This design was run with modified .lib files in place of the original ASAP7 PDK's. Gate delays, capacitances and power were changed (see the excerpt below), so these are not the results of the original ASAP7. The PDK's .lef, .gds and wire RC files are unchanged.

**config.mk**
```make
export PLATFORM = asap7
export DESIGN_NAME = imem_loader_flat
export DESIGN_NICKNAME = d
export VERILOG_FILES = /design/src/rtl/imem_loader_pkg.sv /design/src/rtl/imem_loader_if.sv /design/src/rtl/imem_loader_word_assembler.sv /design/src/rtl/imem_loader.sv /design/src/flat_wrapper.sv
export SDC_FILE = /design/constraint.sdc
export NUM_CORES = 1
export LEC_CHECK = 0
export ABC_AREA = 1
export BC_NLDM_LIB_FILES = /design/modified/asap7sc7p5t_AO_RVT_FF_nldm_211120.lib /design/modified/asap7sc7p5t_INVBUF_RVT_FF_nldm_220122.lib /design/modified/asap7sc7p5t_OA_RVT_FF_nldm_211120.lib /design/modified/asap7sc7p5t_SIMPLE_RVT_FF_nldm_211120.lib /design/modified/asap7sc7p5t_SEQ_RVT_FF_nldm_220123.lib
export BUFFER_PORTS_ARGS = -buffer_cell BUFx2_ASAP7_75t_R
export CORE_UTILIZATION = 48
export CORNER = BC
export CTS_BUF_LIST = BUFx4_ASAP7_75t_R
export CTS_CLUSTER_SIZE = 12
export DETAILED_ROUTE_END_ITERATION = 10
export MAX_ROUTING_LAYER = M5
export PLACE_DENSITY = 0.73
export SLEW_MARGIN = 10
export SYNTH_ARGS = -nofsm -noshare
export SYNTH_HDL_FRONTEND = slang
export SYNTH_SLANG_ARGS = --single-unit
```
**constraint.sdc**
```tcl
# times in ps, capacitances in fF
create_clock -name Clk -period 410 [get_ports Clk]
set_input_delay 61.5 -clock Clk [delete_from_list [all_inputs] [get_ports Clk]]
set_output_delay 61.5 -clock Clk [all_outputs]
set_load 5 [all_outputs]
```
**src/rtl/imem_loader_pkg.sv**
```systemverilog
// Shared instruction-memory map constants and loader FSM encoding.
package imem_loader_pkg;
  localparam int          IMEM_ADDR_W    = 6;
  localparam int          IMEM_DEPTH     = 64;
  localparam logic [31:0] IMEM_FILL_WORD = 32'hFFFF_FFFF;
  localparam int          IMEM_TIMEOUT   = 1024;

  typedef enum logic [2:0] {IDLE, RECV, WRITE, FILL, FIN} ld_state_e;
endpackage

```
**src/rtl/imem_loader_if.sv**
```systemverilog
// Byte-stream source, instruction-memory write port and CPU control of the loader.
interface imem_loader_if import imem_loader_pkg::*; #(
  parameter int ADDR_W = IMEM_ADDR_W
);
  logic              Start;
  logic [ADDR_W:0]   Word_Count;
  logic              Byte_Valid;
  logic [7:0]        Byte_Data;
  logic              Byte_Ready;
  logic              Mem_We;
  logic [ADDR_W-1:0] Mem_Addr;
  logic [31:0]       Mem_Wdata;
  logic              Cpu_Hold;
  logic              Done;
  logic              Err;

  modport master (
    output Start, Word_Count, Byte_Valid, Byte_Data,
    input  Byte_Ready, Mem_We, Mem_Addr, Mem_Wdata, Cpu_Hold, Done, Err
  );
  modport slave (
    input  Start, Word_Count, Byte_Valid, Byte_Data,
    output Byte_Ready, Mem_We, Mem_Addr, Mem_Wdata, Cpu_Hold, Done, Err
  );
endinterface

```
**src/rtl/imem_loader_word_assembler.sv**
```systemverilog
// Packs four big-endian bytes into a word; word/word_valid present the full
// word combinationally in the cycle the fourth byte is accepted.
module word_assembler (
  input  logic        clk,
  input  logic        rst_n,
  input  logic        clr,
  input  logic        accept,
  input  logic [7:0]  data,
  output logic [31:0] word,
  output logic        word_valid
);
  logic [1:0]  idx;
  logic [23:0] sh;

  always_ff @(posedge clk or negedge rst_n) begin
    if (!rst_n) begin
      idx <= '0;
      sh  <= '0;
    end else if (clr) begin
      idx <= '0;
      sh  <= '0;
    end else if (accept) begin
      idx <= idx + 2'd1;
      sh  <= {sh[15:0], data};
    end
  end

  assign word       = {sh, data};
  assign word_valid = accept && (idx == 2'd3);
endmodule

```
**src/rtl/imem_loader.sv**
```systemverilog
// Loads a byte-streamed program into instruction memory, pads the remainder
// with FILL_WORD and holds the CPU until the load completes.
module imem_loader import imem_loader_pkg::*; #(
  parameter int          ADDR_W    = IMEM_ADDR_W,
  parameter int          DEPTH     = IMEM_DEPTH,
  parameter logic [31:0] FILL_WORD = IMEM_FILL_WORD,
  parameter int          TIMEOUT   = IMEM_TIMEOUT
)(
  input  logic         Clk,
  input  logic         Rst,
  imem_loader_if.slave bus
);
  localparam int CNT_W = ADDR_W + 1;

  ld_state_e         state, state_nx;
  logic [CNT_W-1:0]  n, n_nx, addr, addr_nx, wc_clamp;
  logic [15:0]       tmo, tmo_nx;
  logic              start_acc, tmo_hit, accept, word_valid;
  logic [31:0]       word;
  logic              we_d, done_d, hold_d, err_d;
  logic [ADDR_W-1:0] addr_d;
  logic [31:0]       wdata_d;

  assign bus.Byte_Ready = (state == RECV);
  assign accept         = bus.Byte_Valid && bus.Byte_Ready;
  assign wc_clamp       = (bus.Word_Count > CNT_W'(DEPTH)) ? CNT_W'(DEPTH) : bus.Word_Count;

  word_assembler u_asm (
    .clk       (Clk),
    .rst_n     (Rst),
    .clr       (start_acc),
    .accept    (accept),
    .data      (bus.Byte_Data),
    .word      (word),
    .word_valid(word_valid)
  );

  // Outputs are registered from the next-state decode so they line up with the state.
  always_ff @(posedge Clk or negedge Rst) begin
    if (!Rst) begin
      state         <= IDLE;
      n             <= '0;
      addr          <= '0;
      tmo           <= '0;
      bus.Mem_We    <= 1'b0;
      bus.Mem_Addr  <= '0;
      bus.Mem_Wdata <= '0;
      bus.Cpu_Hold  <= 1'b0;
      bus.Done      <= 1'b0;
      bus.Err       <= 1'b0;
    end else begin
      state         <= state_nx;
      n             <= n_nx;
      addr          <= addr_nx;
      tmo           <= tmo_nx;
      bus.Mem_We    <= we_d;
      bus.Mem_Addr  <= addr_d;
      bus.Mem_Wdata <= wdata_d;
      bus.Cpu_Hold  <= hold_d;
      bus.Done      <= done_d;
      bus.Err       <= err_d;
    end
  end

  always_comb begin
    state_nx  = state;
    n_nx      = n;
    addr_nx   = addr;
    tmo_nx    = tmo;
    start_acc = 1'b0;
    tmo_hit   = 1'b0;
    case (state)
      IDLE: if (bus.Start) begin
        start_acc = 1'b1;
        n_nx      = wc_clamp;
        addr_nx   = '0;
        tmo_nx    = '0;
        state_nx  = (wc_clamp == '0) ? FILL : RECV;
      end
      RECV: if (accept) begin
        tmo_nx = '0;
        if (word_valid) state_nx = WRITE;
      end else if (tmo == 16'(TIMEOUT - 1)) begin
        tmo_hit  = 1'b1;
        state_nx = IDLE;
      end else begin
        tmo_nx = tmo + 16'd1;
      end
      WRITE: begin
        addr_nx = addr + 1'b1;
        if (addr_nx == n) state_nx = (n < CNT_W'(DEPTH)) ? FILL : FIN;
        else              state_nx = RECV;
      end
      FILL: begin
        addr_nx = addr + 1'b1;
        if (addr == CNT_W'(DEPTH - 1)) state_nx = FIN;
      end
      FIN:     state_nx = IDLE;
      default: state_nx = IDLE;
    endcase
  end

  always_comb begin
    we_d    = (state_nx == WRITE) || (state_nx == FILL);
    addr_d  = we_d ? addr_nx[ADDR_W-1:0] : '0;
    wdata_d = (state_nx == WRITE) ? word :
              (state_nx == FILL)  ? FILL_WORD : 32'h0;
    done_d  = (state_nx == FIN);
    hold_d  = bus.Cpu_Hold;
    err_d   = bus.Err;
    if (start_acc) begin
      hold_d = 1'b1;
      err_d  = 1'b0;
    end else begin
      if (state_nx == FIN) hold_d = 1'b0;
      if (tmo_hit)         err_d  = 1'b1;
    end
  end
endmodule

```
**src/flat_wrapper.sv**
```systemverilog
// flat-port wrapper written by rule: the top's interface ports become plain ports
module imem_loader_flat import imem_loader_pkg::*;
#(
  parameter int          ADDR_W    = IMEM_ADDR_W,
  parameter int          DEPTH     = IMEM_DEPTH,
  parameter logic [31:0] FILL_WORD = IMEM_FILL_WORD,
  parameter int          TIMEOUT   = IMEM_TIMEOUT
)
  (Clk, Rst, bus_Start, bus_Word_Count, bus_Byte_Valid, bus_Byte_Data, bus_Byte_Ready, bus_Mem_We, bus_Mem_Addr, bus_Mem_Wdata, bus_Cpu_Hold, bus_Done, bus_Err);
  imem_loader_if #(.ADDR_W(ADDR_W)) bus_i ();
  input  logic Clk;
  input  logic Rst;
  input wire logic [$bits(bus_i.Start)-1:0] bus_Start;
  input wire logic [$bits(bus_i.Word_Count)-1:0] bus_Word_Count;
  input wire logic [$bits(bus_i.Byte_Valid)-1:0] bus_Byte_Valid;
  input wire logic [$bits(bus_i.Byte_Data)-1:0] bus_Byte_Data;
  output wire logic [$bits(bus_i.Byte_Ready)-1:0] bus_Byte_Ready;
  output wire logic [$bits(bus_i.Mem_We)-1:0] bus_Mem_We;
  output wire logic [$bits(bus_i.Mem_Addr)-1:0] bus_Mem_Addr;
  output wire logic [$bits(bus_i.Mem_Wdata)-1:0] bus_Mem_Wdata;
  output wire logic [$bits(bus_i.Cpu_Hold)-1:0] bus_Cpu_Hold;
  output wire logic [$bits(bus_i.Done)-1:0] bus_Done;
  output wire logic [$bits(bus_i.Err)-1:0] bus_Err;
  assign bus_i.Start = bus_Start;
  assign bus_i.Word_Count = bus_Word_Count;
  assign bus_i.Byte_Valid = bus_Byte_Valid;
  assign bus_i.Byte_Data = bus_Byte_Data;
  assign bus_Byte_Ready = bus_i.Byte_Ready;
  assign bus_Mem_We = bus_i.Mem_We;
  assign bus_Mem_Addr = bus_i.Mem_Addr;
  assign bus_Mem_Wdata = bus_i.Mem_Wdata;
  assign bus_Cpu_Hold = bus_i.Cpu_Hold;
  assign bus_Done = bus_i.Done;
  assign bus_Err = bus_i.Err;
  imem_loader #(.ADDR_W(ADDR_W), .DEPTH(DEPTH), .FILL_WORD(FILL_WORD), .TIMEOUT(TIMEOUT)) u_core (.Clk(Clk), .Rst(Rst), .bus(bus_i));
endmodule
```
**asap7_excerpts/config.mk**
```make
# Excerpt of asap7/config.mk
# The design's config.mk overrides what is set with ?=.
export DONT_USE_CELLS          = *x1p*_ASAP7* *xp*_ASAP7*
export DONT_USE_CELLS          += SDF* ICG*
export PLACE_DENSITY ?= 0.60
export MIN_ROUTING_LAYER       ?= M2
export MIN_CLK_ROUTING_LAYER   ?= M4
export MAX_ROUTING_LAYER       ?= M7
```
**asap7_excerpts/tech.lef**
```lef
# Excerpt of asap7/lef/asap7_tech_1x_201209.lef
LAYER M2
  TYPE ROUTING ;
  DIRECTION HORIZONTAL ;
  WIDTH 0.018 ;
  PITCH 0.045 0.036 ;
END M2
LAYER M3
  TYPE ROUTING ;
  DIRECTION VERTICAL ;
  PITCH 0.036 ;
  WIDTH 0.018 ;
END M3
LAYER M4
  TYPE ROUTING ;
  DIRECTION HORIZONTAL ;
  PITCH 0.048 ;
  WIDTH 0.024 ;
END M4
LAYER M5
  TYPE ROUTING ;
  DIRECTION VERTICAL ;
  PITCH 0.048 ;
  WIDTH 0.024 ;
END M5
LAYER M6
  TYPE ROUTING ;
  DIRECTION HORIZONTAL ;
  PITCH 0.064 ;
  WIDTH 0.032 ;
END M6
LAYER M7
  TYPE ROUTING ;
  DIRECTION VERTICAL ;
  PITCH 0.064 ;
  WIDTH 0.032 ;
  TYPE ROUTING ;
  DIRECTION VERTICAL ;
END M7
# Excerpt of asap7/lef/asap7sc7p5t_28_R_1x_220121a.lef
SITE asap7sc7p5t
  CLASS CORE ;
  SIZE 0.054 BY 0.270 ;
END asap7sc7p5t
```
**asap7_excerpts/setRC.tcl**
```tcl
# Excerpt of asap7/setRC.tcl
# kohm/um and fF/um, for estimates until the routed wires are extracted.
set_layer_rc -layer M2 -resistance 4.62311E-02 -capacitance 1.84542E-01
set_layer_rc -layer M3 -resistance 3.63251E-02 -capacitance 1.53955E-01
set_layer_rc -layer M4 -resistance 2.03083E-02 -capacitance 1.89434E-01
set_layer_rc -layer M5 -resistance 1.93005E-02 -capacitance 1.71593E-01
set_layer_rc -layer M6 -resistance 1.18619E-02 -capacitance 1.76146E-01
set_layer_rc -layer M7 -resistance 1.25311E-02 -capacitance 1.47030E-01
set_wire_rc -signal -resistance 3.23151E-02 -capacitance 1.73323E-01
set_wire_rc -clock -resistance 5.13971E-02 -capacitance 1.44549E-01
```
**asap7_excerpts/modified/cells.lib**
```liberty
/* modified .lib: these are not the original PDK's values */
/* An excerpt, not the whole library; the values are the modified ones that the flow read. It holds,
   for a selection of cell families, the type with the most total area after synthesis of the first
   run. It also covers part of the worst setup path after synthesis of the first run. Some of that
   path's arcs have their delay table, with only the index points near the path's slews and loads.
   The other tables are samples, cut to their first index points. Units and nominal conditions, the
   same in each file, are given once. Other cells, attributes and tables are omitted. */
/* /design/modified/asap7sc7p5t_AO_RVT_FF_nldm_211120.lib (modified) */
library (asap7sc7p5t_AO_RVT_FF_nldm_211120) {
  delay_model : table_lookup;
  capacitive_load_unit (1,ff);
  leakage_power_unit : "1pW";
  time_unit : "1ps";
  voltage_unit : "1V";
  nom_voltage : 0.77;
  lu_table_template (delay_template_7x7_x1) {
    variable_1 : input_net_transition;
    variable_2 : total_output_net_capacitance;
  }
  cell (AO32x1_ASAP7_75t_R) {
    area : 0.11664;
    leakage_power () {
      value : 82.6703;
    }
    pin (Y) {
      direction : output;
      function : "(A1 * A2 * A3) + (B1 * B2)";
    }
    pin (A1) {
      direction : input;
      capacitance : 0.689357;
    }
    pin (A2) {
      direction : input;
      capacitance : 0.582474;
    }
    pin (A3) {
      direction : input;
      capacitance : 0.641636;
    }
    pin (B1) {
      direction : input;
      capacitance : 0.602527;
    }
    pin (B2) {
      direction : input;
      capacitance : 0.54943;
    }
  }
  cell (AOI21x1_ASAP7_75t_R) {
    area : 0.11664;
    pin (Y) {
      direction : output;
      function : "(!A1 * !B) + (!A2 * !B)";
      timing () {
        related_pin : "A2";
        timing_sense : negative_unate;
        timing_type : combinational;
        cell_rise (delay_template_7x7_x1) {
          index_1 ("5, 10, 20");
          index_2 ("2.88, 5.76");
          values ( \
            "9.19737, 14.3153", \
            "10.0526, 15.1681", \
            "11.734, 16.9001" \
          );
        }
      }
    }
    pin (A1) {
      direction : input;
      capacitance : 1.53734;
    }
    pin (A2) {
      direction : input;
      capacitance : 1.35131;
    }
    pin (B) {
      direction : input;
      capacitance : 1.53961;
    }
  }
}
/* /design/modified/asap7sc7p5t_INVBUF_RVT_FF_nldm_220122.lib (modified) */
library (asap7sc7p5t_INVBUF_RVT_FF_nldm_211120) {
  lu_table_template (delay_template_7x7_x1) {
    variable_1 : input_net_transition;
    variable_2 : total_output_net_capacitance;
  }
  power_lut_template (power_template_7x7_x1) {
    variable_1 : input_transition_time;
    variable_2 : total_output_net_capacitance;
  }
  cell (BUFx12f_ASAP7_75t_R) {
    area : 0.26244;
    leakage_power () {
      value : 448.8;
    }
    pin (Y) {
      direction : output;
      function : "A";
      timing () {
        related_pin : "A";
        timing_sense : positive_unate;
        timing_type : combinational;
        cell_rise (delay_template_7x7_x1) {
          index_1 ("10, 20, 40, 80");
          index_2 ("11.52, 23.04, 46.08, 92.16");
          values ( \
            "17.1143, 20.744, 27.3601, 40.1101", \
            "19.9502, 23.5952, 30.226, 42.9892", \
            "23.8387, 27.5452, 34.2244, 47.0521", \
            "28.9198, 32.6781, 39.3367, 52.1396" \
          );
        }
      }
    }
    pin (A) {
      direction : input;
      capacitance : 2.54971;
    }
  }
  cell (INVx1_ASAP7_75t_R) {
    area : 0.04374;
    leakage_power () {
      value : 43.7057;
    }
    pin (Y) {
      direction : output;
      function : "!A";
      internal_power () {
        related_pin : "A";
        rise_power (power_template_7x7_x1) {
          index_1 ("5, 10, 20");
          index_2 ("0.72, 1.44");
          values ( \
            "0.129575, 0.13345", \
            "0.124758, 0.12709", \
            "0.126441, 0.127352" \
          );
        }
      }
    }
    pin (A) {
      direction : input;
      capacitance : 0.943528;
    }
  }
  cell (INVx2_ASAP7_75t_R) {
    area : 0.05832;
    pin (Y) {
      direction : output;
      function : "!A";
      timing () {
        related_pin : "A";
        timing_sense : negative_unate;
        timing_type : combinational;
        cell_fall (delay_template_7x7_x1) {
          index_1 ("5, 10");
          index_2 ("1.44, 2.88");
          values ( \
            "4.11632, 5.70807", \
            "5.14179, 7.08424" \
          );
        }
      }
    }
    pin (A) {
      direction : input;
      capacitance : 1.82222;
    }
  }
}
/* /design/modified/asap7sc7p5t_OA_RVT_FF_nldm_211120.lib (modified) */
library (asap7sc7p5t_OA_RVT_FF_nldm_211120) {
  lu_table_template (delay_template_7x7_x1) {
    variable_1 : input_net_transition;
    variable_2 : total_output_net_capacitance;
  }
  cell (OAI22x1_ASAP7_75t_R) {
    area : 0.1458;
    leakage_power () {
      value : 132.086;
    }
    pin (Y) {
      direction : output;
      function : "(!A1 * !A2) + (!B1 * !B2)";
      timing () {
        related_pin : "A1";
        timing_sense : negative_unate;
        timing_type : combinational;
        cell_rise (delay_template_7x7_x1) {
          index_1 ("5, 10, 20");
          index_2 ("0.72, 1.44");
          values ( \
            "10.0098, 12.6845", \
            "11.4881, 14.1549", \
            "13.6517, 16.8041" \
          );
        }
      }
    }
    pin (A1) {
      direction : input;
      capacitance : 1.48507;
    }
    pin (A2) {
      direction : input;
      capacitance : 1.65564;
    }
    pin (B1) {
      direction : input;
      capacitance : 1.36944;
    }
    pin (B2) {
      direction : input;
      capacitance : 1.54908;
    }
  }
}
/* /design/modified/asap7sc7p5t_SIMPLE_RVT_FF_nldm_211120.lib (modified) */
library (asap7sc7p5t_SIMPLE_RVT_FF_nldm_250407) {
  lu_table_template (delay_template_7x7) {
    variable_1 : input_net_transition;
    variable_2 : total_output_net_capacitance;
  }
  power_lut_template (power_template_7x7) {
    variable_1 : input_transition_time;
    variable_2 : total_output_net_capacitance;
  }
  cell (AND3x1_ASAP7_75t_R) {
    area : 0.08748;
    cell_leakage_power : 96.7234;
    leakage_power () {
      value : 96.7234;
    }
    pin (Y) {
      direction : output;
      function : "(A * B * C)";
      internal_power () {
        related_pin : "C";
        rise_power (power_template_7x7) {
          index_1 ("5, 10");
          index_2 ("0.72, 1.44, 2.88");
          values ( \
            "0.278836, 0.286408, 0.295546", \
            "0.270614, 0.278105, 0.287271" \
          );
        }
      }
    }
    pin (A) {
      direction : input;
      capacitance : 0.712121;
    }
    pin (B) {
      direction : input;
      capacitance : 0.667567;
    }
    pin (C) {
      direction : input;
      capacitance : 0.703505;
    }
  }
  cell (AND3x4_ASAP7_75t_R) {
    area : 0.20412;
    pin (Y) {
      direction : output;
      function : "(A * B * C)";
      timing () {
        related_pin : "A";
        timing_sense : positive_unate;
        timing_type : combinational;
        cell_rise (delay_template_7x7) {
          index_1 ("10, 20, 40");
          index_2 ("2.88, 5.76, 11.52");
          values ( \
            "19.8706, 22.7627, 27.5607", \
            "22.583, 25.4633, 30.2575", \
            "26.506, 29.4476, 34.3347" \
          );
        }
      }
    }
    pin (A) {
      direction : input;
      capacitance : 1.18293;
    }
    pin (B) {
      direction : input;
      capacitance : 1.13437;
    }
    pin (C) {
      direction : input;
      capacitance : 1.17305;
    }
  }
  cell (NAND2x1_ASAP7_75t_R) {
    area : 0.08748;
    cell_leakage_power : 63.5298;
    leakage_power () {
      value : 63.5298;
    }
    pin (Y) {
      direction : output;
      function : "(!A) + (!B)";
      timing () {
        related_pin : "A";
        timing_sense : negative_unate;
        timing_type : combinational;
        cell_rise (delay_template_7x7) {
          index_1 ("5, 10");
          index_2 ("0.72, 1.44");
          values ( \
            "10.3916, 13.0746", \
            "12.5879, 15.287" \
          );
        }
      }
    }
    pin (A) {
      direction : input;
      capacitance : 1.57531;
    }
    pin (B) {
      direction : input;
      capacitance : 1.5776;
    }
  }
  cell (NOR2x1_ASAP7_75t_R) {
    area : 0.08748;
    cell_leakage_power : 44.038;
    leakage_power () {
      value : 44.038;
    }
    pin (Y) {
      direction : output;
      function : "(!A * !B)";
    }
    pin (A) {
      direction : input;
      capacitance : 1.34001;
    }
    pin (B) {
      direction : input;
      capacitance : 1.35815;
    }
  }
  cell (NOR2x2_ASAP7_75t_R) {
    area : 0.1458;
    pin (Y) {
      direction : output;
      function : "(!A * !B)";
      timing () {
        related_pin : "B";
        timing_sense : negative_unate;
        timing_type : combinational;
        cell_fall (delay_template_7x7) {
          index_1 ("20, 40");
          index_2 ("1.44, 2.88");
          values ( \
            "7.50539, 9.70452", \
            "9.4474, 12.3061" \
          );
        }
      }
    }
    pin (A) {
      direction : input;
      capacitance : 2.59322;
    }
    pin (B) {
      direction : input;
      capacitance : 2.73869;
    }
  }
  cell (OR4x1_ASAP7_75t_R) {
    area : 0.10206;
    cell_leakage_power : 93.5574;
    leakage_power () {
      value : 93.5574;
    }
    pin (Y) {
      direction : output;
      function : "(A) + (B) + (C) + (D)";
      timing () {
        related_pin : "A";
        timing_sense : positive_unate;
        timing_type : combinational;
        cell_rise (delay_template_7x7) {
          index_1 ("5, 10");
          index_2 ("0.72, 1.44, 2.88");
          values ( \
            "10.3712, 12.5125, 16.5285", \
            "11.853, 13.997, 18.0247" \
          );
        }
      }
    }
    pin (A) {
      direction : input;
      capacitance : 0.952549;
    }
    pin (B) {
      direction : input;
      capacitance : 0.889785;
    }
    pin (C) {
      direction : input;
      capacitance : 0.887884;
    }
    pin (D) {
      direction : input;
      capacitance : 0.914142;
    }
  }
  cell (TIEHIx1_ASAP7_75t_R) {
    area : 0.04374;
    cell_leakage_power : 0.977276;
    leakage_power () {
      value : 0.977276;
    }
    pin (H) {
      direction : output;
      function : "1";
    }
  }
  cell (XOR2x2_ASAP7_75t_R) {
    area : 0.16038;
    cell_leakage_power : 220.808;
    leakage_power () {
      value : 220.808;
    }
    pin (Y) {
      direction : output;
      function : "(A * !B) + (!A * B)";
      timing () {
        related_pin : "A";
        timing_sense : non_unate;
        timing_type : combinational;
        cell_rise (delay_template_7x7) {
          index_1 ("5, 10");
          index_2 ("1.44, 2.88");
          values ( \
            "26.7568, 29.7514", \
            "28.4565, 31.4558" \
          );
        }
      }
    }
    pin (A) {
      direction : input;
      capacitance : 1.35432;
    }
    pin (B) {
      direction : input;
      capacitance : 1.47117;
    }
  }
}
/* /design/modified/asap7sc7p5t_SEQ_RVT_FF_nldm_220123.lib (modified) */
library (asap7sc7p5t_SEQ_RVT_FF_nldm_220123) {
  lu_table_template (delay_template_7x7) {
    variable_1 : input_net_transition;
    variable_2 : total_output_net_capacitance;
  }
  power_lut_template (passive_power_template_7x1) {
    variable_1 : input_transition_time;
  }
  cell (DFFASRHQNx1_ASAP7_75t_R) {
    area : 0.37908;
    leakage_power () {
      value : 209.738;
    }
    pin (QN) {
      direction : output;
      function : "IQN";
      timing () {
        related_pin : "CLK";
        timing_sense : non_unate;
        timing_type : rising_edge;
        cell_fall (delay_template_7x7) {
          index_1 ("5, 10, 20");
          index_2 ("0.72, 1.44");
          values ( \
            "47.4791, 52.5729", \
            "49.471, 54.5713", \
            "53.1138, 58.2061" \
          );
        }
      }
    }
    pin (CLK) {
      direction : input;
      capacitance : 0.744665;
      internal_power () {
        when : "(!D * !RESETN * !SETN * !QN)";
        rise_power (passive_power_template_7x1) {
          index_1 ("5, 10");
          values ( \
            "0.19401, 0.191203" \
          );
        }
      }
    }
    pin (D) {
      direction : input;
      capacitance : 0.922675;
    }
    pin (RESETN) {
      direction : input;
      capacitance : 1.18831;
    }
    pin (SETN) {
      direction : input;
      capacitance : 1.7234;
    }
    ff (IQN,IQNN) {
      clear : "!SETN";
      clocked_on : "CLK";
      next_state : "!D";
      preset : "!RESETN";
    }
  }
}
```
The following results are with the modified .lib, not the original.
Word level (Yosys, flattened, before mapping)
Index checks and enable logic that the tools add are counted.

Bits in registers: 101. Input port bits: 19. Output and inout bits: 43.

$add $sub $neg: 3. Magnitude comparators: 2. Equal/unequal tests: 12. Multiplexer cells: 32. Reduce and logical (&&, ||, !) cells: 14.

Operator list (number): 2-to-1 mux 32 bit (2); 2-to-1 mux 16 bit (3); 2-to-1 mux 24 bit (2); case mux 16 bit (2 select lines) (1); 2-to-1 mux 3 bit (7); adder 16 x 1 -> 16 bit, second input constant (1); equality test 16 x 10 -> 1 bit, second input constant (1); 2-to-1 mux 7 bit (2); case mux 7 bit (2 select lines) (1); equality test 3 x 2 -> 1 bit, second input constant (4); case mux 3 bit (4 select lines) (1); nonzero test 2 bit (5); 2-to-1 mux 1 bit (9); adder 7 x 1 -> 7 bit, second input constant (1); equality test 7 x 6 -> 1 bit, second input constant (1); equality test 7 bit (1); > comparator 7 bit, second input constant (1); logical NOT 7 bit (1); less-than comparator 7 bit, second input constant (1); 2-to-1 mux 2 bit (3); 2-to-1 mux 6 bit (1); AND reduction 2 bit (2); equality test 3 x 1 -> 1 bit, second input constant (1); equality test 3 bit, second input constant (1); other kinds (9) (10).

Longest topological paths before layout
Gate-level depths: netlist of the first run.

Depth in word-level cells: 9. Mapped depth: 15. Gate-level depth less buffers: 12.

By module
From an unflattened synthesis of the first run, not the netlist that was laid out.

Cells, all modules: 533. Area total of the unflattened synthesis: 77.274 um^2.

Modules (own cells, without submodules): imem_loader (times used 1, cells an instance 386, area an instance 55.841 um^2, sequential area each 27.673 um^2); word_assembler (times used 1, cells an instance 147, area an instance 21.433 um^2, sequential area each 9.856 um^2).

Worst setup path before layout of the first run
OpenSTA, ideal clock, no wires.

Path kind: reg2reg. Start point: register u_core.addr[0]. End point: register, netlist name u_core.bus.Mem_Wdata[21]. Arrival: 256.1 ps. Data required time: 391.1 ps. Slack: 135.0 ps. Cell stages (with the launch flop): 15. Buffers on the path: 3. Period minus slack after synthesis: 275.0 ps. Cells stage by stage: DFFASRHQNx1 BUFx6f NOR2x2 BUFx12f AND3x4 AND2x4 INVx2 AO21x1 AOI21x1 AO31x2 INVx3 AOI21x1 BUFx12f NOR2x2 INVx2.

Word-level cells in the longest chain between the ends: 7. Elaborated cells on any way between the ends: 10.

Ends and longest elaborated chain: start: declaration (line imem_loader.sv:16) `logic [CNT_W-1:0] n, n_nx, addr, addr_nx, wc_clamp;`; start signal: assignment (line imem_loader.sv:54) `addr <= addr_nx;`; adder 7 x 1 -> 7 bit (line imem_loader.sv:90) `addr_nx = addr + 1'b1;`; equality test 7 bit (line imem_loader.sv:91) `if (addr_nx == n) state_nx = (n < CNT_W'(DEPTH)) ? FILL : FIN;`; 2-to-1 mux 3 bit (line imem_loader.sv:91); case mux 3 bit (4 select lines) (*) (line imem_loader.sv:72) `case (state)`; via u_core.state_nx[1] (line imem_loader.sv:15) `ld_state_e state, state_nx;`; equality test 3 x 2 -> 1 bit (line imem_loader.sv:107) `(state_nx == FILL) ? FILL_WORD : 32'h0;`; 2-to-1 mux 32 bit (line imem_loader.sv:107); 2-to-1 mux 32 bit (*) (line imem_loader.sv:106) `wdata_d = (state_nx == WRITE) ? word :`; via u_core.wdata_d[21] (line imem_loader.sv:22) `logic [31:0] wdata_d;`.

Mark *: on every way through the listed nets, which the timed path passes. The rest lies on a longest branch. A chain may end at the register's enable or synchronous reset.

Worst setup path after layout of the first run
Start point: register u_core.addr[0]. End point: register, netlist name u_core.bus.Mem_Wdata[15].

Word-level cells in the longest chain between the ends: 7. Elaborated cells on any way between the ends: 10.

Ends and longest elaborated chain (line): adder 7 x 1 -> 7 bit (imem_loader.sv:90); equality test 7 bit (imem_loader.sv:91); 2-to-1 mux 3 bit (imem_loader.sv:91); case mux 3 bit (4 select lines) (*) (imem_loader.sv:72); via u_core.state_nx[1] (imem_loader.sv:15); equality test 3 x 2 -> 1 bit (imem_loader.sv:107); 2-to-1 mux 32 bit (imem_loader.sv:107); 2-to-1 mux 32 bit (*) (imem_loader.sv:106); via u_core.wdata_d[15] (imem_loader.sv:22).

Marked as above.

The excerpt's cells in the synthesized netlist of the first run
Cells by type: DFFASRHQNx1 (number 99, area 37.529 um^2); INVx1 (number 123, area 5.380 um^2); AND3x1 (number 56, area 4.899 um^2); AO32x1 (number 36, area 4.199 um^2); NOR2x1 (number 35, area 3.062 um^2); NOR2x2 (number 21, area 3.062 um^2); INVx2 (number 33, area 1.925 um^2); AOI21x1 (number 10, area 1.166 um^2); XOR2x2 (number 7, area 1.123 um^2); BUFx12f (number 4, area 1.050 um^2); OAI22x1 (number 3, area 0.437 um^2); AND3x4 (number 2, area 0.408 um^2); NAND2x1 (number 3, area 0.262 um^2); OR4x1 (number 1, area 0.102 um^2); TIEHIx1 (number 1, area 0.044 um^2); other types (22) (number 87, area 9.623 um^2); total (number 521, area 74.271 um^2).

Worst setup path after synthesis of the first run, arc by arc
OpenSTA, ideal clock, no wires.

Path kind: reg2reg. Launch clock arrival: 0.0 ps.

Arc by arc: DFFASRHQNx1 (pins CLK->QN, edge in and out rise->fall, input transition 0.0 ps, output load 1.30 fF, arc delay 49.6 ps, arrival at the output 49.6 ps); BUFx6f (pins A->Y, edge in and out fall->fall, input transition 23.6 ps, output load 8.53 fF, arc delay 22.8 ps, arrival at the output 72.4 ps); NOR2x2 (pins A->Y, edge in and out fall->rise, input transition 12.6 ps, output load 3.17 fF, arc delay 9.2 ps, arrival at the output 81.6 ps); BUFx12f (pins A->Y, edge in and out rise->rise, input transition 11.5 ps, output load 13.20 fF, arc delay 18.1 ps, arrival at the output 99.7 ps); AND3x4 (pins A->Y, edge in and out rise->rise, input transition 12.9 ps, output load 6.24 fF, arc delay 24.0 ps, arrival at the output 123.6 ps); AND2x4 (pins A->Y, edge in and out rise->rise, input transition 16.1 ps, output load 1.82 fF, arc delay 14.9 ps, arrival at the output 138.6 ps); INVx2 (pins A->Y, edge in and out rise->fall, input transition 7.0 ps, output load 1.34 fF, arc delay 4.4 ps, arrival at the output 143.0 ps); AO21x1 (pins A1->Y, edge in and out fall->fall, input transition 4.8 ps, output load 1.35 fF, arc delay 11.3 ps, arrival at the output 154.3 ps); AOI21x1 (pins A2->Y, edge in and out fall->rise, input transition 7.3 ps, output load 3.60 fF, arc delay 10.9 ps, arrival at the output 165.1 ps); AO31x2 (pins A1->Y, edge in and out rise->rise, input transition 18.5 ps, output load 7.32 fF, arc delay 19.6 ps, arrival at the output 184.7 ps); INVx3 (pins A->Y, edge in and out rise->fall, input transition 18.5 ps, output load 1.54 fF, arc delay 5.5 ps, arrival at the output 190.2 ps); AOI21x1 (pins B->Y, edge in and out fall->rise, input transition 6.4 ps, output load 10.37 fF, arc delay 22.9 ps, arrival at the output 213.1 ps); BUFx12f (pins A->Y, edge in and out rise->rise, input transition 45.5 ps, output load 27.39 fF, arc delay 29.5 ps, arrival at the output 242.7 ps); NOR2x2 (pins B->Y, edge in and out rise->fall, input transition 23.2 ps, output load 1.82 fF, arc delay 8.4 ps, arrival at the output 251.1 ps); INVx2 (pins A->Y, edge in and out fall->rise, input transition 10.0 ps, output load 0.92 fF, arc delay 5.0 ps, arrival at the output 256.1 ps).

Arrival: 256.1 ps. Data required time: 391.1 ps. Slack: 135.0 ps.

The following results are with the modified .lib, not the original.
==> impl_metrics.json, run 1 <==
{
  "status": "complete, no violations",
  "r2r-end": "u_core.bus.Mem_Wdata[15]$_DFF_PN0_",
  "final_util_pct": 56.8,
  "cts_tree": "built",
  "drt-pass1-iter-count": 4,
  "whs_path_depth": 2,
  "h-tree-depth": 3,
  "placedCellCount": 757,
  "synth_area_leader_cell": "DFFASRHQNx1",
  "drv_cap": 0,
  "critPathKind": "reg -> reg",
  "yosys_warnings": 1,
  "cp-start-kind": "flip-flop",
  "fin_crit_sh_pct": 87.5,
  "cts-root-buf": "BUFx4",
  "port_buffers": 61,
  "diodes": 0,
  "first_iter_violations": 112,
  "synthCells": 521,
  "hold_class": "in -> reg",
  "cts_sinks": 99,
  "num_vias": 4707,
  "grt_pass1_wl_mm": 2.08,
  "reg2reg_depth": 13,
  "grt-ovfl-total": 0,
  "critPathMaxFanout": 11,
  "worst_ir_drop_vdd_uv": 4050,
  "synthFlopType": "DFFASRHQNx1",
  "antenna_left": 0,
  "drc": 0,
  "cts_hold_buf": 0,
  "cp.required_ps": 454,
  "avgSynthCellArea_um2": 0.143,
  "synth_top_area_share_pct": 50.5,
  "finalCriticalPeriod_ps": 359,
  "rsz0062_at_grt": "no",
  "yosysUniqueCellTypes": 37,
  "cts_buffer_depth": 2,
  "rr_startpoint": "u_core.addr[0]$_DFF_PN0_",
  "setup_viol": 0,
  "rows": 45,
  "min_from": "bus_Word_Count[5]",
  "grt_usage_pct": 9.87,
  "wirelength_mm": 1.24,
  "via_per_inst": 6.09,
  "synth-seq-area-share_pct": 50.5,
  "drv_slew": 0,
  "post_cts_resized": 0,
  "numCtsBuffers": 9,
  "dpl_worst_slack_ps": 59.6,
  "synth_area_um2": 74.3,
  "clk_pin_slew_ps": 31,
  "final_hold_viol_count": 0,
  "place_congestion": 0.542,
  "tightest_slew_ps": 215,
  "tns_ps": 0,
  "core-area_um2": 150,
  "die_h_um": 14.4,
  "area_delta_synth_final_pct": 14.8,
  "ys_seq_elements": 99,
  "grt_pass1_vias": 4513,
  "die_x_um": 14.4,
  "layout.cells.non_filler": 773,
  "slew_headroom_pct": 32.7,
  "cts_setup_buffers": 0,
  "final_net_count": 697,
  "power_mw": 1.30,
  "insertion_delay_ps": 61,
  "clock_skew_ps": 4.86,
  "rrSetupSlack_ps": 51,
  "io-pin-count": 62,
  "layout-drive-gt1-share_pct": 26.1,
  "whs_endpoint": "u_core.n[5]$_DFFE_PN0P_",
  "fin_ws_ps": 51.1,
  "avgRoutedWirePerCell_um": 1.61,
  "p_leak_nw": 43.4,
  "initial_core_util_pct": 49.4,
  "fmax_ghz": 2.79,
  "dpl.hpwl_um": 931,
  "end_kind": "flip-flop",
  "die-area_um2": 208,
  "cp.arrival_ps": 403,
  "grt_max_degree": 51,
  "powerDensity_nw_per_um2": 15300,
  "synthArstFlopShare_pct": 100,
  "synthTopCellsByArea": "DFFASRHQNx1 51%, INVx1 7.2%, AND3x1 6.6%"
}
==> critical path: stages (launching register included) <==
cell	delay [ps]
DFFASRHQNx1	93
NOR2x2	37
AND2x2	29
NOR2x1	8
AND2x2	15
INVx1	5
AO21x1	12
NOR2x1	13
AO31x2	20
INVx3	6
AOI21x1	41
BUFx6f	37
NOR2x1	12
INVx2	6
==> synthesized netlist by cell type, types with 2 or more instances <==
library cell / count
NOR2x2: 21
BUFx6f: 2
BUFx12f: 4
AND3x1: 56
AO32x1: 36
NOR3x1: 2
DFFASRHQNx1: 99
XOR2x2: 7
AO31x2: 3
AND2x2: 16
AO22x1: 8
AOI21x1: 10
INVx2: 33
AOI211x1: 4
BUFx2: 14
AO21x1: 20
BUFx8: 3
OAI22x1: 3
NAND2x1: 3
AND3x4: 2
OAI21x1: 3
NOR2x1: 35
INVx1: 123
==> metal layers <==
| metal | vias to the layer above | routed length (um) | share of wire, % | global-route usage (%) |
|---|---|---|---|---|
| M3 | 287 | 652 | 52 | 16.0 |
| M4 | 42 | 117 | 9.4 | 2.09 |
| M5 | 0 | 31 | 2.5 | 2.24 |
| M1 | 1851 | - | - | - |
| M7 | - | 0 | 0 | - |
| M2 | 2527 | 443 | 36 | 16.7 |
| M6 | 0 | 0 | 0 | - |
==> how the worst max path moves through the flow <==
stage | from | endpoint | slack (ps) | depth (start not counted)
after global routing | u_core.addr[0]$_DFF_PN0_ | u_core.bus.Mem_Wdata[15]$_DFF_PN0_ | 42 | 13
after detailed placement | u_core.addr[0]$_DFF_PN0_ | u_core.bus.Mem_Wdata[16]$_DFF_PN0_ | 60 | 13
after floorplan | u_core.addr[0]$_DFF_PN0_ | u_core.bus.Mem_Wdata[21]$_DFF_PN0_ | 135 | 14
final | u_core.addr[0]$_DFF_PN0_ | u_core.bus.Mem_Wdata[15]$_DFF_PN0_ | 51 | 13
after global placement | u_core.addr[0]$_DFF_PN0_ | u_core.bus.Mem_Wdata[15]$_DFF_PN0_ | 66 | 13
after CTS | u_core.addr[0]$_DFF_PN0_ | u_core.bus.Mem_Wdata[15]$_DFF_PN0_ | 54 | 13
==> placed cells by master (no fill, tap or decap), types with 2 or more instances in the layout <==
master,netlist,final
BUFx4,0,10
NOR2x2,21,21
BUFx6f,2,3
XOR2x2,7,7
AOI211x1,4,4
AO32x1,36,36
NOR2x1,35,35
AND3x1,56,56
AO31x2,3,3
AO22x1,8,8
AND3x4,2,2
NOR3x1,2,2
BUFx3,0,9
AO21x1,20,20
TIEHIx1,1,99
NAND2x1,3,3
BUFx2,14,60
INVx1,123,123
DFFASRHQNx1,99,99
OAI22x1,3,3
OAI21x1,3,3
INVx2,33,36
AND2x2,16,16
AOI21x1,10,10
INVx6,0,2
==> layout make-up <==
class	instances	area, um2
Tie cell	99	4.33
Clock buffer	10	1.02
Clock inverter	6	0.496
Timing Repair Buffer	72	5.60
Fill cell	802	65.0
Sequential cell	99	37.5
Tap cell	90	2.62
Inverter	157	7.38
Multi-Input combinational cell	240	26.3
==> kinds of logic (layout without fill, tap and decap cells) <==
family                 count (synthesis)  count (layout)  synth area share, %
AND/OR/NAND/NOR                      141             141                 19.0
AO/OA/AOI/OAI                         91              91                 14.7
buffers and inverters                181             245                 14.0
XOR/XNOR                               8               8                 1.73
flip-flops                            99              99                 50.5
other                                  1              99               0.0589
==> power breakdown <==
group	switching (mW)	internal (mW)
clock network	0.169	0.0532
logic	0.551	0.186
registers	0.0753	0.271
==> registers in the layout (all words and copies together), names as in the netlist <==
register	flops
u_core.addr	7
u_core.bus.Cpu_Hold	1
u_core.bus.Done	1
u_core.bus.Err	1
u_core.bus.Mem_Addr	6
u_core.bus.Mem_Wdata	32
u_core.bus.Mem_We	1
u_core.n	7
u_core.state	1
u_core.tmo	16
u_core.u_asm.idx	2
u_core.u_asm.sh	24
==> stage by stage <==
stage | hold slack (ps) | cell area, um2
after floorplan | 39.5 | 78.6
after global placement | 48.5 | 83.8
after detailed placement | 51.0 | 83.8
after CTS | 3.78 | 85.3
after global routing | 0.862 | 85.3
final | 5.05 | 85.3
Power figures use the tool's default switching activity.
==> run 2: changes to the inputs <==
--- a/config.mk
+++ b/config.mk
@@ -15,6 +15,7 @@
 export DETAILED_ROUTE_END_ITERATION = 10
 export MAX_ROUTING_LAYER = M5
 export PLACE_DENSITY = 0.73
+export RECOVER_POWER = 100
 export SLEW_MARGIN = 10
 export SYNTH_ARGS = -nofsm -noshare
 export SYNTH_HDL_FRONTEND = slang
The following results are with the modified .lib, not the original.
==> impl_metrics.json, run 2 (synthesis gave the netlist of run 1 again) <==
{
  "die_h_um": 14.4,
  "post_cts_resized": 0,
  "cts_buffer_depth": 2,
  "core-area_um2": 150,
  "finish.instance_area_um2": 84.4,
  "diodes": 0,
  "io-pin-count": 62,
  "rsz0062_at_grt": "no",
  "dpl_worst_slack_ps": 59.6,
  "critPathKind": "reg -> reg",
  "cts_sinks": 99,
  "rows": 45,
  "cp-start-kind": "flip-flop",
  "grt_pass1_wl_mm": 2.08,
  "slew_headroom_pct": 13.7,
  "drv_slew": 0,
  "cts-root-buf": "BUFx4",
  "port_buffers": 61,
  "wirelength_mm": 1.25,
  "fin_crit_sh_pct": 91.5,
  "cp.required_ps": 454,
  "dpl.hpwl_um": 931,
  "layout-drive-gt1-share_pct": 23.4,
  "finalCriticalPeriod_ps": 375,
  "nFillCells": 814,
  "clock_skew_ps": 4.85,
  "placed_area_um2": 83.8,
  "drc": 0,
  "numCtsBuffers": 9,
  "reg.largest.list": "u_core.bus.Mem_Wdata (32), u_core.u_asm.sh (24), u_core.tmo (16)",
  "fmax_ghz": 2.67,
  "num_vias": 4743,
  "hold_class": "in -> reg",
  "largest_reg_flops": 32,
  "drv_cap": 0,
  "multi_input_area_um2": 25.6,
  "setup_viol": 0,
  "final_cell_mix": "128 x INVx1, 99 x DFFASRHQNx1, 99 x TIEHIx1",
  "cp.arrival_ps": 419,
  "cts_hold_buf": 0,
  "top_register": "u_core.bus.Mem_Wdata",
  "place_congestion": 0.542,
  "insertion_delay_ps": 60,
  "via_per_inst": 6.14,
  "die_x_um": 14.4,
  "grt-ovfl-total": 0,
  "cts_setup_buffers": 0,
  "p_leak_nw": 42.2,
  "grt_max_degree": 51,
  "layout.area.seq_um2": 37.5,
  "tightest_slew_ps": 276,
  "drt-pass1-iter-count": 4,
  "tns_ps": 0,
  "powerDensity_nw_per_um2": 15200,
  "antenna_left": 0,
  "first_iter_violations": 88,
  "end_kind": "flip-flop",
  "final_common_cell": "INVx1",
  "grt_usage_pct": 9.87,
  "critPathMaxFanout": 11,
  "worst_ir_drop_vdd_uv": 4050,
  "clk_pin_slew_ps": 30,
  "status": "complete, no violations",
  "initial_core_util_pct": 49.4,
  "cts_tree": "built",
  "avgRoutedWirePerCell_um": 1.62,
  "area_delta_synth_final_pct": 13.6,
  "final_hold_viol_count": 0,
  "final_net_count": 697,
  "h-tree-depth": 3,
  "fin_ws_ps": 34.9,
  "grt_pass1_vias": 4513,
  "die-area_um2": 208
}
-- run 2: per-stage QoR --
step	instances	hold slack, ps	total power [mW]	util (%)
after floorplan	619	39.5	0.990	-
after global placement	757	48.5	1.08	55.8
after detailed placement	757	51.0	1.09	55.8
after global routing	773	0.862	1.34	56.2
final	773	4.92	1.29	56.2
after CTS	773	3.78	1.31	56.8
-- run 2: routing by layer --
layer	wire length [um]	GRT usage (%)
M2	448	16.7
M3	657	16.0
M4	114	2.09
M5	31	2.24
M6	0	-
M7	0	-
-- run 2: worst max-delay path, stage by stage, from the launching register on --
cell and delay [ps]:
DFFASRHQNx1 89, NOR2x1 52, NAND2x2 37, INVx1 13, AO21x1 15, AO21x1 12, AOI21x1 12, AO31x2 21
INVx3 6, AOI21x1 40, BUFx3 36, NOR2x1 11, INVx2 6
-- run 2: path summary, 6_finish.rpt --
check,start,end,slack (ps),cells after the start
hold reg to reg,u_core.tmo[6]$_DFFE_PN0P_,u_core.tmo[6]$_DFFE_PN0P_,52,1
setup reg to reg,u_core.addr[0]$_DFF_PN0_,u_core.bus.Mem_Wdata[11]$_DFF_PN0_,35,12
min in group asynchronous,Rst,u_core.tmo[6]$_DFFE_PN0P_,32,1
setup / recovery,u_core.addr[0]$_DFF_PN0_,u_core.bus.Mem_Wdata[11]$_DFF_PN0_,35,12
max in group asynchronous,Rst,u_core.addr[6]$_DFFE_PN0P_,196,2
hold / removal,bus_Word_Count[3],u_core.n[3]$_DFFE_PN0P_,5,2
-- run 2: area by class of cell --
cell class	instances	area share, %
repair buffers	72	6.50
flip-flops and latches	99	44.5
clock inverters	6	0.587
clock buffers	10	1.21
inverters	157	8.66
well taps	90	3.11
tie cells	99	5.13
multi-input cells	240	30.3
-- run 2: report_power, final --
part / total, mW / internal (mW) / leakage (nW) / switching [mW]
clock network: 0.222 / 0.0532 / 1.14 / 0.169
logic: 0.719 / 0.180 / 29.7 / 0.539
registers: 0.345 / 0.271 / 11.4 / 0.0741
total: 1.29 / 0.504 / 42.2 / 0.782
==> run 3: changes to the inputs <==
--- a/config.mk
+++ b/config.mk
@@ -7,14 +7,15 @@
 export LEC_CHECK = 0
 export ABC_AREA = 1
 export BC_NLDM_LIB_FILES = /design/modified/asap7sc7p5t_AO_RVT_FF_nldm_211120.lib /design/modified/asap7sc7p5t_INVBUF_RVT_FF_nldm_220122.lib /design/modified/asap7sc7p5t_OA_RVT_FF_nldm_211120.lib /design/modified/asap7sc7p5t_SIMPLE_RVT_FF_nldm_211120.lib /design/modified/asap7sc7p5t_SEQ_RVT_FF_nldm_220123.lib
-export BUFFER_PORTS_ARGS = -buffer_cell BUFx2_ASAP7_75t_R
+export CORE_ASPECT_RATIO = 0.75
 export CORE_UTILIZATION = 48
 export CORNER = BC
 export CTS_BUF_LIST = BUFx4_ASAP7_75t_R
 export CTS_CLUSTER_SIZE = 12
 export DETAILED_ROUTE_END_ITERATION = 10
+export DONT_BUFFER_PORTS = 1
 export MAX_ROUTING_LAYER = M5
-export PLACE_DENSITY = 0.73
+export PLACE_DENSITY = 0.69
 export RECOVER_POWER = 100
 export SLEW_MARGIN = 10
 export SYNTH_ARGS = -nofsm -noshare
The following results are with the modified .lib, not the original.
==> impl_metrics.json, run 3 (synthesis gave the netlist of run 1 again) <==
{
  "die_x_um": 16.4,
  "avgRoutedWirePerCell_um": 1.81,
  "status": "finished with violations",
  "antenna_left": 0,
  "cp.required_ps": 455,
  "drv_slew": 100,
  "max_stage_delay_ps": 89,
  "cp.arrival_ps": 418,
  "tns_ps": 0,
  "cts_sinks": 99,
  "powerDensity_nw_per_um2": 15300,
  "num_vias": 4708,
  "h-tree-depth": 3,
  "initial_core_util_pct": 49.3,
  "path_cells": "NOR2x1 -> NAND2x2 -> INVx1 -> AO21x1 -> AO21x1 -> AOI21x1 -> AO31x2 -> INVx1 -> AOI21x1 -> BUFx6f -> NOR2x1 -> INVx2",
  "reg.largest.list": "u_core.bus.Mem_Wdata (32), u_core.u_asm.sh (24), u_core.tmo (16)",
  "cpMaxStageDelayCell": "DFFASRHQNx1",
  "dpl_worst_slack_ps": 64.7,
  "final_common_cell": "INVx1",
  "grt_usage_pct": 10.3,
  "place_congestion": 0.624,
  "io-pin-count": 62,
  "fin_ws_ps": 37.5,
  "rows": 39,
  "placed_area_um2": 78.7,
  "hold_ws_ps": 3.29,
  "critPathMaxFanout": 11,
  "grt-ovfl-total": 0,
  "drt-pass1-iter-count": 4,
  "top_register": "u_core.bus.Mem_Wdata",
  "wirelength_mm": 1.31,
  "core-area_um2": 151,
  "finalCriticalPeriod_ps": 373,
  "final_net_count": 661,
  "crit_buf_inv": 4,
  "hold_class": "in -> reg",
  "area_delta_synth_final_pct": 9.64,
  "worst_ir_drop_vdd_uv": 4820,
  "drv_cap": 1,
  "critPathKind": "reg -> reg",
  "insertion_delay_ps": 61,
  "diodes": 0,
  "clock_skew_ps": 6.17,
  "grt_max_degree": 100,
  "die_h_um": 12.8,
  "numCtsBuffers": 9,
  "final_hold_viol_count": 0,
  "largest_reg_flops": 32,
  "via_per_inst": 6.50,
  "tightest_slew_ps": 566,
  "clk_pin_slew_ps": 30,
  "rsz0062_at_grt": "no",
  "end_kind": "flip-flop",
  "cts_setup_buffers": 0,
  "slew_headroom_pct": -76.8,
  "power_mw": 1.25,
  "setup_viol": 0,
  "dpl.hpwl_um": 903,
  "p_leak_nw": 39.9,
  "finish.instance_area_um2": 81.4,
  "grt_pass1_wl_mm": 2.11,
  "layout-drive-gt1-share_pct": 18.7,
  "cp_top_family": "simple AND/OR/NAND/NOR gates",
  "nFillCells": 784,
  "violations": "capacitance limit, slew limit",
  "cts_hold_buf": 24,
  "cts_tree": "built",
  "final_cell_mix": "127 x INVx1, 99 x DFFASRHQNx1, 99 x TIEHIx1",
  "fmax_ghz": 2.68,
  "cts-root-buf": "BUFx4",
  "cts_buffer_depth": 2,
  "drc": 0,
  "fin_crit_sh_pct": 90.9,
  "die-area_um2": 209,
  "first_iter_violations": 126,
  "port_buffers": 0,
  "grt_pass1_vias": 4346,
  "cp-start-kind": "flip-flop"
}
==> run 3: final timing paths <==
path | start | endpoint | slack (ps) | depth (start not counted)
setup / recovery | u_core.addr[0]$_DFF_PN0_ | u_core.bus.Mem_Wdata[15]$_DFF_PN0_ | 37 | 12
hold / removal | bus_Byte_Data[0] | u_core.bus.Mem_Wdata[0]$_DFF_PN0_ | 3 | 3
setup reg to reg | u_core.addr[0]$_DFF_PN0_ | u_core.bus.Mem_Wdata[15]$_DFF_PN0_ | 37 | 12
hold reg to reg | u_core.tmo[6]$_DFFE_PN0P_ | u_core.tmo[6]$_DFFE_PN0P_ | 51 | 1
max in group asynchronous | Rst | u_core.tmo[6]$_DFFE_PN0P_ | 188 | 2
min in group asynchronous | Rst | u_core.n[1]$_DFFE_PN0P_ | 80 | 2
==> run 3: per-layer routing <==
layer  GRT usage, %  wire, um  up-vias
M6                -         0        0
M5             2.50        56        0
M7                -         0        -
M4             2.93       138       62
M3             14.9       614      296
M1                -         -     1778
M2             18.7       498     2572
==> run 3: power breakdown <==
part           internal (mW)  total, mW  leakage, nW  switching, mW
registers              0.272      0.347         11.4         0.0749
clock network         0.0534      0.223         1.13          0.170
logic                  0.149      0.678         27.3          0.530
total                  0.474       1.25         39.9          0.774
==> run 3: worst min-delay path, stage by stage <==
cell	delay [ps]
AND3x1	10
NOR2x1	6
INVx1	5
==> run 3: per-stage QoR <==
stage,instances,utilization [%]
6_report,724,54.0
5_1_grt,724,54.0
4_1_cts,720,54.6
3_5_place_dp,681,52.2
3_3_place_gp,681,52.2
2_1_floorplan,619,-
==> run 3: final cells by class <==
type / instances / area, um2 / area share, %
clock buffers: 10 / 1.02 / 1.25
clock inverters: 5 / 0.671 / 0.824
inverters: 157 / 7.30 / 8.97
multi-input cells: 240 / 25.4 / 31.2
flip-flops and latches: 99 / 37.5 / 46.1
well taps: 78 / 2.27 / 2.79
tie cells: 99 / 4.33 / 5.32
repair buffers: 36 / 2.87 / 3.53
